File: src/rtl/aes_req_arbiter.sv
// aes_req_arbiter: round-robin front end sharing one AES core between two requesters.
// Optional watchdog abort is compiled in with `define AES_ARB_TIMEOUT_EN.
module aes_req_arbiter #(
    parameter int Nk      = 4,
    parameter int TIMEOUT = 64
) (
    input  logic              clk,
    input  logic              rst_n,
    input  logic              req0_valid,
    output logic              req0_ready,
    input  logic [127:0]      req0_data,
    input  logic [32*Nk-1:0]  req0_key,
    input  logic              req1_valid,
    output logic              req1_ready,
    input  logic [127:0]      req1_data,
    input  logic [32*Nk-1:0]  req1_key,
    output logic              resp_valid,
    input  logic              resp_ready,
    output logic [127:0]      resp_data,
    output logic              resp_id,
    output logic              resp_err,
    output logic              core_load,
    output logic [127:0]      core_pt,
    output logic [32*Nk-1:0]  core_key,
    input  logic [127:0]      core_ct,
    input  logic              core_valid,
    output logic              busy
);

    localparam int KW = 32 * Nk;

    typedef enum logic [2:0] {
        S_IDLE,
        S_LOAD,
        S_DRAIN,
        S_WAIT,
        S_RESP
    } state_t;

    state_t          state;
    logic            last;
    logic            grant;
    logic            accept;
    logic            completion;
    logic            timeout_hit;
    logic [127:0]    data_mux;
    logic [KW-1:0]   key_mux;

    if (TIMEOUT < 1) begin : g_bad_timeout
        $error("aes_req_arbiter: TIMEOUT must be at least 1");
    end

    // A tie goes to whichever requester was not served last.
    assign grant      = req1_valid & (~req0_valid | ~last);
    assign req0_ready = (state == S_IDLE) && req0_valid && !grant;
    assign req1_ready = (state == S_IDLE) && req1_valid && grant;
    assign accept     = req0_ready | req1_ready;
    assign completion = (state == S_WAIT) && core_valid;
    assign data_mux   = grant ? req1_data : req0_data;
    assign key_mux    = grant ? req1_key  : req0_key;

    always_ff @(posedge clk) begin
        if (!rst_n) begin
            state      <= S_IDLE;
            last       <= 1'b1;
            resp_valid <= 1'b0;
            resp_data  <= '0;
            resp_id    <= 1'b0;
            core_load  <= 1'b0;
            core_pt    <= '0;
            core_key   <= '0;
            busy       <= 1'b0;
        end else begin
            core_load <= 1'b0;
            case (state)
                S_IDLE: begin
                    if (accept) begin
                        core_pt   <= data_mux;
                        core_key  <= key_mux;
                        resp_id   <= grant;
                        last      <= grant;
                        core_load <= 1'b1;
                        busy      <= 1'b1;
                        state     <= S_LOAD;
                    end
                end
                S_LOAD: begin
                    state <= S_DRAIN;
                end
                // The core is not reset with us, so a valid level left over from the
                // previous operation must be seen low before a result is trusted.
                S_DRAIN: begin
                    if (timeout_hit) begin
                        resp_data  <= '0;
                        resp_valid <= 1'b1;
                        state      <= S_RESP;
                    end else if (!core_valid) begin
                        state <= S_WAIT;
                    end
                end
                S_WAIT: begin
                    if (completion) begin
                        resp_data  <= core_ct;
                        resp_valid <= 1'b1;
                        state      <= S_RESP;
                    end else if (timeout_hit) begin
                        resp_data  <= '0;
                        resp_valid <= 1'b1;
                        state      <= S_RESP;
                    end
                end
                S_RESP: begin
                    if (resp_ready) begin
                        resp_valid <= 1'b0;
                        busy       <= 1'b0;
                        state      <= S_IDLE;
                    end
                end
                default: begin
                    state <= S_IDLE;
                end
            endcase
        end
    end

`ifdef AES_ARB_TIMEOUT_EN
    localparam int CW = $clog2(TIMEOUT + 1);

    logic [CW-1:0] wd_cnt;

    assign timeout_hit = ((state == S_DRAIN) || (state == S_WAIT)) &&
                         (wd_cnt == CW'(TIMEOUT - 1));

    // Counts cycles spent waiting on the core; a same-edge completion wins over the abort.
    always_ff @(posedge clk) begin
        if (!rst_n) begin
            wd_cnt   <= '0;
            resp_err <= 1'b0;
        end else begin
            if (state == S_LOAD) begin
                wd_cnt <= '0;
            end else if ((state == S_DRAIN) || (state == S_WAIT)) begin
                wd_cnt <= wd_cnt + 1'b1;
            end
            if (completion) begin
                resp_err <= 1'b0;
            end else if (timeout_hit) begin
                resp_err <= 1'b1;
            end
        end
    end
`else
    assign timeout_hit = 1'b0;
    assign resp_err    = 1'b0;
`endif

    a_one_ready : assert property (@(posedge clk) disable iff (!rst_n)
        !(req0_ready && req1_ready));

    a_ready_only_idle : assert property (@(posedge clk) disable iff (!rst_n)
        (state != S_IDLE) |-> !(req0_ready || req1_ready));

    a_load_single : assert property (@(posedge clk) disable iff (!rst_n)
        core_load |=> !core_load);

    a_resp_hold : assert property (@(posedge clk) disable iff (!rst_n)
        (resp_valid && !resp_ready) |=> (resp_valid && $stable(resp_data) && $stable(resp_id)));

endmodule

File: config.mk
export PLATFORM = ihp-sg13g2
export DESIGN_NAME = aes_req_arbiter
export DESIGN_NICKNAME = d
export VERILOG_FILES = /design/src/rtl/aes_req_arbiter.sv
export SDC_FILE = /design/constraint.sdc
export NUM_CORES = 1
export LEC_CHECK = 0
export ABC_AREA = 1
export BUFFER_PORTS_ARGS = -buffer_cell sg13g2_buf_2
export CAP_MARGIN = 20
export CORE_AREA = 20 20 339 342
export CTS_CLUSTER_SIZE = 7
export DETAILED_ROUTE_END_ITERATION = 10
export DIE_AREA = 0 0 359 362
export SLEW_MARGIN = 20
export SYNTH_ARGS = -nofsm -noshare
export SYNTH_HDL_FRONTEND = slang
export SYNTH_SLANG_ARGS = --single-unit
File: constraint.sdc
create_clock -name clk -period 2.3 [get_ports clk]
set_clock_uncertainty 0.1 [all_clocks]
set_input_delay 0.115 -clock clk [delete_from_list [all_inputs] [get_ports clk]]
set_output_delay 0.115 -clock clk [all_outputs]
set_load 0.005 [all_outputs]
File: ihp-sg13g2_excerpts/config.mk
# Excerpt of ihp-sg13g2/config.mk
# The design's config.mk overrides what is set with ?=.
export DONT_USE_CELLS += \
sg13g2_lgcp_1 \
sg13g2_sighold \
sg13g2_slgcp_1 \
sg13g2_dfrbp_2
export IO_PLACER_V ?= Metal2
export IO_PLACER_H ?= Metal3
export MIN_ROUTING_LAYER    ?= Metal2
export MAX_ROUTING_LAYER    ?= Metal5
File: ihp-sg13g2_excerpts/tech.lef
# Excerpt of ihp-sg13g2/lef/sg13g2_tech.lef
LAYER Metal2
  TYPE ROUTING ;
  DIRECTION VERTICAL ;
  PITCH 0.48 ;
  WIDTH 0.20 ;
END Metal2
LAYER Metal3
  TYPE ROUTING ;
  DIRECTION HORIZONTAL ;
  PITCH 0.42 ;
  WIDTH 0.20 ;
END Metal3
LAYER Metal4
  TYPE ROUTING ;
  DIRECTION VERTICAL ;
  PITCH 0.48 ;
  WIDTH 0.20 ;
END Metal4
LAYER Metal5
  TYPE ROUTING ;
  DIRECTION HORIZONTAL ;
  PITCH 0.42 ;
  WIDTH 0.20 ;
END Metal5
# Excerpt of ihp-sg13g2/lef/sg13g2_stdcell.lef
SITE CoreSite
  CLASS CORE ;
  SIZE 0.48 BY 3.78 ;
END CoreSite
File: ihp-sg13g2_excerpts/setRC.tcl
# Excerpt of ihp-sg13g2/setRC.tcl
# Resistance in kohm and capacitance in pF, per um of wire. Final timing uses extracted values instead.
set_layer_rc -layer Metal2 -resistance 2.53519E-03 -capacitance 1.69121E-04
set_layer_rc -layer Metal3 -resistance 1.54329E-03 -capacitance 1.82832E-04
set_layer_rc -layer Metal4 -resistance 6.31424E-04 -capacitance 1.66454E-04
set_layer_rc -layer Metal5 -resistance 6.84051E-04 -capacitance 8.57431E-05
set_wire_rc -signal -resistance 2.07259E-03 -capacitance 1.73072E-04
set_wire_rc -clock -resistance 2.48603E-03 -capacitance 1.44812E-04
File: ihp-sg13g2_excerpts/cells.lib
/* An excerpt, not the whole library; the values are those that the flow read. Cells: for some kinds
   of gate, the type with the most instances after synthesis. It also covers part of the worst setup
   path after layout. Some of that path's arcs have their delay table, in full. Everything else is
   left out. */
/* ihp-sg13g2/lib/sg13g2_stdcell_typ_1p20V_25C.lib */
library (sg13g2_stdcell_typ_1p20V_25C) {
  delay_model : table_lookup;
  capacitive_load_unit (1,pf);
  leakage_power_unit : "1pW";
  time_unit : "1ns";
  voltage_unit : "1V";
  input_threshold_pct_fall : 50;
  input_threshold_pct_rise : 50;
  nom_temperature : 25;
  nom_voltage : 1.2;
  output_threshold_pct_fall : 50;
  output_threshold_pct_rise : 50;
  slew_lower_threshold_pct_fall : 20;
  slew_lower_threshold_pct_rise : 20;
  slew_upper_threshold_pct_fall : 80;
  slew_upper_threshold_pct_rise : 80;
  operating_conditions (sg13g2_stdcell_typ_1p20V_25C) {
    process : 1;
    temperature : 25;
    voltage : 1.2;
  }
  lu_table_template (TIMING_DELAY_7x7ds1) {
    variable_1 : input_net_transition;
    variable_2 : total_output_net_capacitance;
  }
  cell (sg13g2_a21oi_1) {
    area : 9.072;
    cell_leakage_power : 114.477;
    pin (Y) {
      direction : "output";
      function : "!((A1*A2)+B1)";
      max_capacitance : 0.3;
      timing () {
        related_pin : "A2";
        timing_sense : negative_unate;
        timing_type : combinational;
        cell_fall (TIMING_DELAY_7x7ds1) {
          index_1 ("0.0186, 0.0966, 0.174, 0.3294, 0.6408, 1.263, 2.5074");
          index_2 ("0.001, 0.0234, 0.039, 0.0648, 0.108, 0.18, 0.3");
          values ( \
            "0.0437264, 0.138243, 0.202253, 0.307777, 0.484323, 0.777835, 1.26719", \
            "0.0725252, 0.175583, 0.240124, 0.345771, 0.522307, 0.816419, 1.30523", \
            "0.0914559, 0.207923, 0.275062, 0.381905, 0.558629, 0.85247, 1.34211", \
            "0.117786, 0.261257, 0.336195, 0.449849, 0.629933, 0.924408, 1.41415", \
            "0.153592, 0.344823, 0.436272, 0.566693, 0.762833, 1.06775, 1.55973", \
            "0.200996, 0.46861, 0.587389, 0.752247, 0.983912, 1.32493, 1.84301", \
            "0.265774, 0.637842, 0.805929, 1.027, 1.32473, 1.73945, 2.33171" \
          );
        }
      }
    }
    pin (A1) {
      direction : "input";
      capacitance : 0.00301392;
    }
    pin (A2) {
      direction : "input";
      capacitance : 0.00304949;
    }
    pin (B1) {
      direction : "input";
      capacitance : 0.00287829;
    }
  }
  cell (sg13g2_dfrbpq_1) {
    area : 48.9888;
    cell_leakage_power : 510.516;
    pin (Q) {
      direction : "output";
      function : "IQ";
      max_capacitance : 0.3;
    }
    pin (CLK) {
      direction : "input";
      capacitance : 0.00276968;
    }
    pin (D) {
      direction : "input";
      capacitance : 0.00141962;
    }
    pin (RESET_B) {
      direction : "input";
      capacitance : 0.00508666;
    }
    ff (IQ,IQN) {
      clear : "RESET_B'";
      clocked_on : "CLK";
      next_state : "D";
    }
  }
  cell (sg13g2_nand2_1) {
    area : 7.2576;
    pin (Y) {
      direction : "output";
      function : "!(A*B)";
      max_capacitance : 0.3;
      timing () {
        related_pin : "B";
        timing_sense : negative_unate;
        timing_type : combinational;
        cell_fall (TIMING_DELAY_7x7ds1) {
          index_1 ("0.0186, 0.0966, 0.174, 0.3294, 0.6408, 1.263, 2.5074");
          index_2 ("0.001, 0.0234, 0.039, 0.0648, 0.108, 0.18, 0.3");
          values ( \
            "0.0350609, 0.128175, 0.191859, 0.297118, 0.473446, 0.766725, 1.25585", \
            "0.0596944, 0.16506, 0.229528, 0.335047, 0.5114, 0.805367, 1.2942", \
            "0.0739712, 0.196359, 0.264002, 0.370969, 0.547623, 0.84148, 1.33094", \
            "0.0923331, 0.247586, 0.323694, 0.43819, 0.618674, 0.913244, 1.40263", \
            "0.116725, 0.327295, 0.421046, 0.55329, 0.750662, 1.05624, 1.54838", \
            "0.151386, 0.445147, 0.56843, 0.735453, 0.970356, 1.31214, 1.83084", \
            "0.202186, 0.606791, 0.781096, 1.00635, 1.30755, 1.72415, 2.31785" \
          );
        }
      }
    }
    pin (A) {
      direction : "input";
      capacitance : 0.00288593;
    }
    pin (B) {
      direction : "input";
      capacitance : 0.00297812;
    }
  }
  cell (sg13g2_nor2b_1) {
    area : 9.072;
    cell_leakage_power : 130.258;
    pin (Y) {
      direction : "output";
      function : "!(A+!B_N)";
      max_capacitance : 0.3;
    }
    pin (A) {
      direction : "input";
      capacitance : 0.00292348;
    }
    pin (B_N) {
      direction : "input";
      capacitance : 0.00226593;
    }
  }
  cell (sg13g2_o21ai_1) {
    area : 9.072;
    cell_leakage_power : 126.64;
    pin (Y) {
      direction : "output";
      function : "!((A1+A2)*B1)";
      max_capacitance : 0.3;
    }
    pin (A1) {
      direction : "input";
      capacitance : 0.00337155;
    }
    pin (A2) {
      direction : "input";
      capacitance : 0.0033406;
    }
    pin (B1) {
      direction : "input";
      capacitance : 0.00320963;
    }
  }
}
* Word level (Yosys, flattened, before mapping)
Cells that the tools add are included.
** Storage, ports and cells
- Output and inout bits :: 391
- Logic and storage cells :: 51
- Bits of input ports :: 646
- Bits in registers :: 392
** Cells by class
- Bitwise logic cells :: 5
- Muxes and demuxes :: 14
- Reductions and logical operators :: 15
- Equality and inequality tests :: 8
** Operators with widths (number)
- $mux 128 :: 3
- $pmux 3 s5 :: 1
- $mux 3 :: 4
- $ne 2x2->1 const B :: 4
- $eq 3x2->1 const B :: 2
- $reduce_and 2->1 :: 3
- $reduce_and 3->1 :: 2
- $logic_and 1x1->1 :: 5
- $mux 1 :: 4
- $pmux 1 s2 :: 2
- $reduce_and 4->1 :: 1
- $reduce_bool 2->1 :: 2
- $eq 3x1->1 const B :: 1
- $eq 3x3->1 const B :: 1
- $logic_not 3->1 :: 1
- $not 1->1 :: 2
- $or 1x1->1 :: 2
- $and 1x1->1 :: 1
- $logic_not 1->1 :: 1

* Longest topological paths before layout
- Word-level depth :: 8
- Depth in mapped cells :: 11
- Depth with buffers taken out :: 8

* Least setup slack after synthesis
No wires, ideal clock.
- Path type :: register to register
- From :: register state[2]
- To :: register core_key[62]
- Arrival time :: 931 ps
- Path slack :: 1147 ps
- Path buffers :: 4
- Library setup time :: 122 ps
- Stages on the path, launching flop included :: 10
- Clock period less this slack :: 1153 ps
- Required time :: 2078 ps
- Cell sequence :: dfrbpq_1 -> buf_8 -> nor3_2 -> nand2_2 -> nand2_2 -> buf_16 -> buf_16 -> buf_16 -> o21ai_1 -> a21oi_2
** Between the ends
- Word-level cells in the longest chain between the ends :: 5
- Elaborated cells on any way between the ends :: 7
- Those cells by class :: 1 x bitwise; 6 x reduce/logical
** RTL lines
- start: declaration :: RTL line 40 : state_t state;
- start signal: assignment :: RTL line 64 : state <= S_IDLE;
- start signal: assignment :: RTL line 84 : state <= S_LOAD;
- start signal: assignment :: RTL line 88 : state <= S_DRAIN;
- $logic_not 3->1 * :: RTL line 55, 56, 75
- $logic_and 1x1->1 (on tied branches) (2 in a row) :: RTL line 55, 56
- $or 1x1->1 :: RTL line 57 : assign accept = req0_ready | req1_ready;
- $reduce_and 2->1 (no line) *
- end signal: assignment :: RTL line 79 : core_key <= key_mux;
- end: declaration :: RTL line 24 : output logic [32*Nk-1:0] core_key,
Mark *: on every way between the ends. The rest lies on a longest branch, timed or not.
A chain may end at the register's enable or synchronous reset.

* Worst setup path in the final report
- From :: input req0_valid
- To :: register core_pt[124]
** Between the ends
- Word-level cells in the longest chain between the ends :: 7
- Elaborated cells on any way between the ends :: 10
- Those cells by class :: 1 x mux; 4 x bitwise; 5 x reduce/logical
** RTL lines
- start: declaration :: RTL line 9 : input logic req0_valid,
- $not 1->1 :: RTL line 54 : assign grant = req1_valid & (~req0_valid | ~last);
- $or 1x1->1 :: RTL line 54
- $and 1x1->1 :: RTL line 54
- $logic_not 1->1 :: RTL line 55 : assign req0_ready = (state == S_IDLE) && req0_valid && !grant;
- $logic_and 1x1->1 :: RTL line 55
- $or 1x1->1 :: RTL line 57
- $reduce_and 2->1 (no line)
- end signal: assignment :: RTL line 78 : core_pt <= data_mux;
- end: declaration :: RTL line 23 : output logic [127:0] core_pt,
Parallel ways exist; a longest one is shown, timed or not.

* The excerpt's cells in the synthesized netlist
** Cells by type
- a21oi_1 :: number 644, total area 5842.4 um^2
- dfrbpq_1 :: number 392, total area 19203.6 um^2
- o21ai_1 :: number 384, total area 3483.6 um^2
- nor2b_1 :: number 257, total area 2331.5 um^2
- nand2_1 :: number 12, total area 87.1 um^2
- types not in the excerpt (16) :: number 351, total area 3652.4 um^2
- all cells :: number 2040, total area 34600.6 um^2

* Slew, load and delay along the final worst setup path
With extracted wires. A load is pins plus wire; the timer also models wire resistance, so a delay can differ from the table's value at that load.
** Launch
- Path type :: input to register
- Input arrival :: 0.1150 ns
** Arc by arc
- dlygate4sd3_1 :: timing arc A to X, edge in and out rise to rise, input wire delay 0.0000 ns, input slew 0.0001 ns, fanout 1, load 0.0044 pF, arc delay 0.3470 ns, arrival at the output 0.4621 ns
- buf_2 :: timing arc A to X, edge in and out rise to rise, input wire delay 0.0000 ns, input slew 0.0393 ns, fanout 3, load 0.0332 pF, arc delay 0.1150 ns, arrival at the output 0.5771 ns
- nand2_1 :: timing arc B to Y, edge in and out rise to fall, input wire delay 0.0011 ns, input slew 0.0771 ns, fanout 1, load 0.0039 pF, arc delay 0.0667 ns, arrival at the output 0.6448 ns
- nand2_1 :: timing arc A to Y, edge in and out fall to rise, input wire delay 0.0000 ns, input slew 0.0394 ns, fanout 3, load 0.0205 pF, arc delay 0.0889 ns, arrival at the output 0.7338 ns
- buf_2 :: timing arc A to X, edge in and out rise to rise, input wire delay 0.0004 ns, input slew 0.0958 ns, fanout 6, load 0.0831 pF, arc delay 0.2134 ns, arrival at the output 0.9475 ns
- buf_1 :: timing arc A to X, edge in and out rise to rise, input wire delay 0.0033 ns, input slew 0.1745 ns, fanout 5, load 0.0284 pF, arc delay 0.1846 ns, arrival at the output 1.1354 ns
- buf_1 :: timing arc A to X, edge in and out rise to rise, input wire delay 0.0006 ns, input slew 0.1225 ns, fanout 8, load 0.0405 pF, arc delay 0.2036 ns, arrival at the output 1.3397 ns
- buf_2 :: timing arc A to X, edge in and out rise to rise, input wire delay 0.0009 ns, input slew 0.1704 ns, fanout 8, load 0.0501 pF, arc delay 0.1934 ns, arrival at the output 1.5340 ns
- nor2b_1 :: timing arc A to Y, edge in and out rise to fall, input wire delay 0.0006 ns, input slew 0.1097 ns, fanout 1, load 0.0134 pF, arc delay 0.0894 ns, arrival at the output 1.6239 ns
- a21oi_1 :: timing arc B1 to Y, edge in and out fall to rise, input wire delay 0.0003 ns, input slew 0.0652 ns, fanout 1, load 0.0124 pF, arc delay 0.1312 ns, arrival at the output 1.7554 ns
- dlygate4sd3_1 :: timing arc A to X, edge in and out rise to rise, input wire delay 0.0003 ns, input slew 0.1292 ns, fanout 1, load 0.0074 pF, arc delay 0.4204 ns, arrival at the output 2.1761 ns
- a21oi_1 :: timing arc A2 to Y, edge in and out rise to fall, input wire delay 0.0001 ns, input slew 0.0498 ns, fanout 1, load 0.0108 pF, arc delay 0.0982 ns, arrival at the output 2.2744 ns
** At the end point
- Arrival time :: 2.2746 ns
- Required time :: 2.3491 ns
- Path slack :: 0.0745 ns

==> flow_metrics.tcl <==
set metrics [dict create \
    status "finished, final reports clean" \
    slowest_delay_ps 420 \
    synth_seq_cells 392 \
    vias_per_cell 5.575 \
    io_buffers 1035 \
    min_delay_path_depth 3 \
    synth.distinct_cells 21 \
    timing_worst_slew_pin_value_ps 249.2 \
    slew_headroom_pct 90.06 \
    crit_type "primary input to flop" \
    p_leak_nw 3220 \
    r2r_cells 10 \
    cts-root-buf "buf_16" \
    synthToLayoutAreaGrowth_pct 71.17 \
    grt_use_total_pct 14.15 \
    hold_ws_ps 42.03 \
    period_minus_slack_ps 2226 \
    clockBufferDepth 3 \
    cts_tree "built" \
    die_height_um 362 \
    ios 1037 \
    cpLargestDelayFamily "buffers and inverters" \
    setup.worst_path.start "req0_valid" \
    setup_viol 0 \
    period_share_pct 96.76 \
    fin_tns_setup_ps 0 \
    row_count 84 \
    finalPower_mw 21.65 \
    worstSkewPairLatency_ps 290 \
    synth_cells 2040 \
    crit_cells 12 \
    fill_cells 4980 \
    crit_fanout 8 \
    tapCellCount 0 \
    vdd_drop_max_uv 7568 \
    critPathLaunchType "primary input" \
    powerDensity_mw_per_mm2 365.5 \
    finalNetCount 4891 \
    clock_sink_count 392 \
    crit_arrival_ps 2270 \
    grt_max_degree 9 \
    ctsHtreeMaxLevel 3 \
    crit_chain "dlygate4sd3_1 -> buf_2 -> nand2_1 -> nand2_1 -> buf_2 -> buf_1 -> buf_1 -> buf_2 -> nor2b_1 -> a21oi_1 -> dlygate4sd3_1 -> a21oi_1" \
    finalInstanceArea_mm2 0.05923 \
    num_antenna_cells 0 \
    syn_avg_cell_area_um2 16.96 \
    crit_slowest_cell "dlygate4sd3_1" \
    grt_first_pass_wirelength_mm 202.2 \
    clkSlewWorstSetupHoldPaths_ps 20 \
    rr_startpoint "last$_SDFFE_PN1P_" \
    grt_remaining_overflow 0 \
    ys_seq_area_share_pct 55.50 \
    first_pass_iters 5 \
    fmax_mhz 449.3 \
    hold_start "req0_key[9]" \
    drv_fanout 0 \
    slew_viol_final 0 \
    antenna_found_initial 0 \
    antenna_left 0 \
    core_mm2 0.1012 \
    crit_top_cell "buf_2" \
    vias 23655 \
    gp_congestion 0.7048 \
    postLayoutCoreUtil_pct 58.53 \
    syn_area_mm2 0.03460 \
    worstHoldPathType "primary input to flop" \
    yosys_warnings 1 \
    cp_num_buf_inv 7 \
    crit_path_end_kind "flop" \
    drc 0 \
    die_x_um 359 \
    cts_buffers 65 \
    die-area_mm2 0.1300 \
    drt_iter0_drc 1664 \
    rsz0062_at_grt "no" \
    finalHoldViolCount 0 \
    place_area_mm2 0.04644 \
    first_global_vias 23530 \
    routedWlPerCell_um 34.93 \
    drive_gt1_share_pct 26.73 \
    initial_core_util_pct 34.19 \
    dp_hpwl_mm 112.9 \
    wirelength_mm 148.2 \
    maxCapViolCount 0 \
    required_ps 2350 \
]
## per-layer routing
layer,wire (um),global-route usage (%),share of wire [%],up-vias
Metal5,1268,0.2484,0.86,-
Metal4,9610,1.401,6.5,83
Metal3,76180,25.99,51,1206
Metal2,61140,29.22,41,11038
Metal1,-,-,-,11328
## cell usage in the layout (no fill, tap or decap), drive strengths merged
master	n
dlygate4sd3	602
nand3	8
nor2b	257
nand2	15
buf	1400
nand3b	1
nor2	5
nand4	1
o21ai	384
dfrbpq	392
a21oi	645
inv	137
tiehi	392
nor3	3
tielo	1
## report_power, final
| part | internal (mW) | switching [mW] |
|---|---|---|
| combinational | 2.19 | 2.21 |
| sequential | 10.6 | 0.403 |
| clock | 4.10 | 2.19 |
## final timing paths
path | slack (ps) | endpoint
setup / recovery | 70 | core_pt[124]$_SDFFE_PN0P_
hold / removal | 40 | core_key[9]$_SDFFE_PN0P_
setup reg to reg | 200 | core_pt[124]$_SDFFE_PN0P_
hold reg to reg | 190 | resp_data[94]$_SDFFE_PN0P_
## logic make-up after synthesis
kind of cell / Yosys count / share of synthesized area (%)
buffers and inverters: 327 / 9.895
other: 2 / 0.04195
AOI/OAI and AO/OA: 1029 / 27.00
and+or+nand+nor: 290 / 7.567
DFF: 392 / 55.50
## tightest hold or removal path, delay by kind of cell
family | cells | cell delay, ps
buffers and inverters | 1 | 80
AOI/OAI and AO/OA | 2 | 200
## cell usage after synthesis, drive strengths merged
cell type	number	share of area, %
a21oi	645	17
dfrbpq	392	56
o21ai	384	10
nor2b	257	6.7
buf	190	7.7
inv	137	2.2
nand2	15	0.35
nand3	8	0.21
nor2	5	0.10
nor3	3	0.10
nand3b	1	0.037
nand4	1	0.031
tiehi	1	0.021
tielo	1	0.021
## state kept, by name (all words and copies together) (netlist names)
| signal | flops |
|---|---|
| resp_data | 128 |
| core_load | 1 |
| core_pt | 128 |
| state | 3 |
| busy | 1 |
| resp_id | 1 |
| resp_valid | 1 |
| core_key | 128 |
| last | 1 |
## timing repair
item	in CTS	in global routing
setup buffers	0	0
gates resized for setup	0	7
endpoints found under the hold margin	379	0
endpoints found under the setup margin	0	18
hold buffers	602	0
## cell type report
| type | instances | area (um2) | share of cell area (%) |
|---|---|---|---|
| clock buffer | 65 | 2948 | 4.978 |
| inverter | 137 | 745.7 | 1.259 |
| multi-input combinational | 1319 | 11960 | 20.19 |
| sequential | 392 | 19200 | 32.42 |
| tie | 393 | 2852 | 4.816 |
| timing repair buffer | 1937 | 21520 | 36.33 |
## stage by stage
stage | std cells | worst slack (ps)
6_report | 4243 | 74.48
4_1_cts | 4243 | 160.1
2_1_floorplan | 2431 | 1147
3_5_place_dp | 3576 | 469.5
3_3_place_gp | 3575 | 552.9
5_1_grt | 4243 | 18.60
Power figures use the tool's default switching activity.
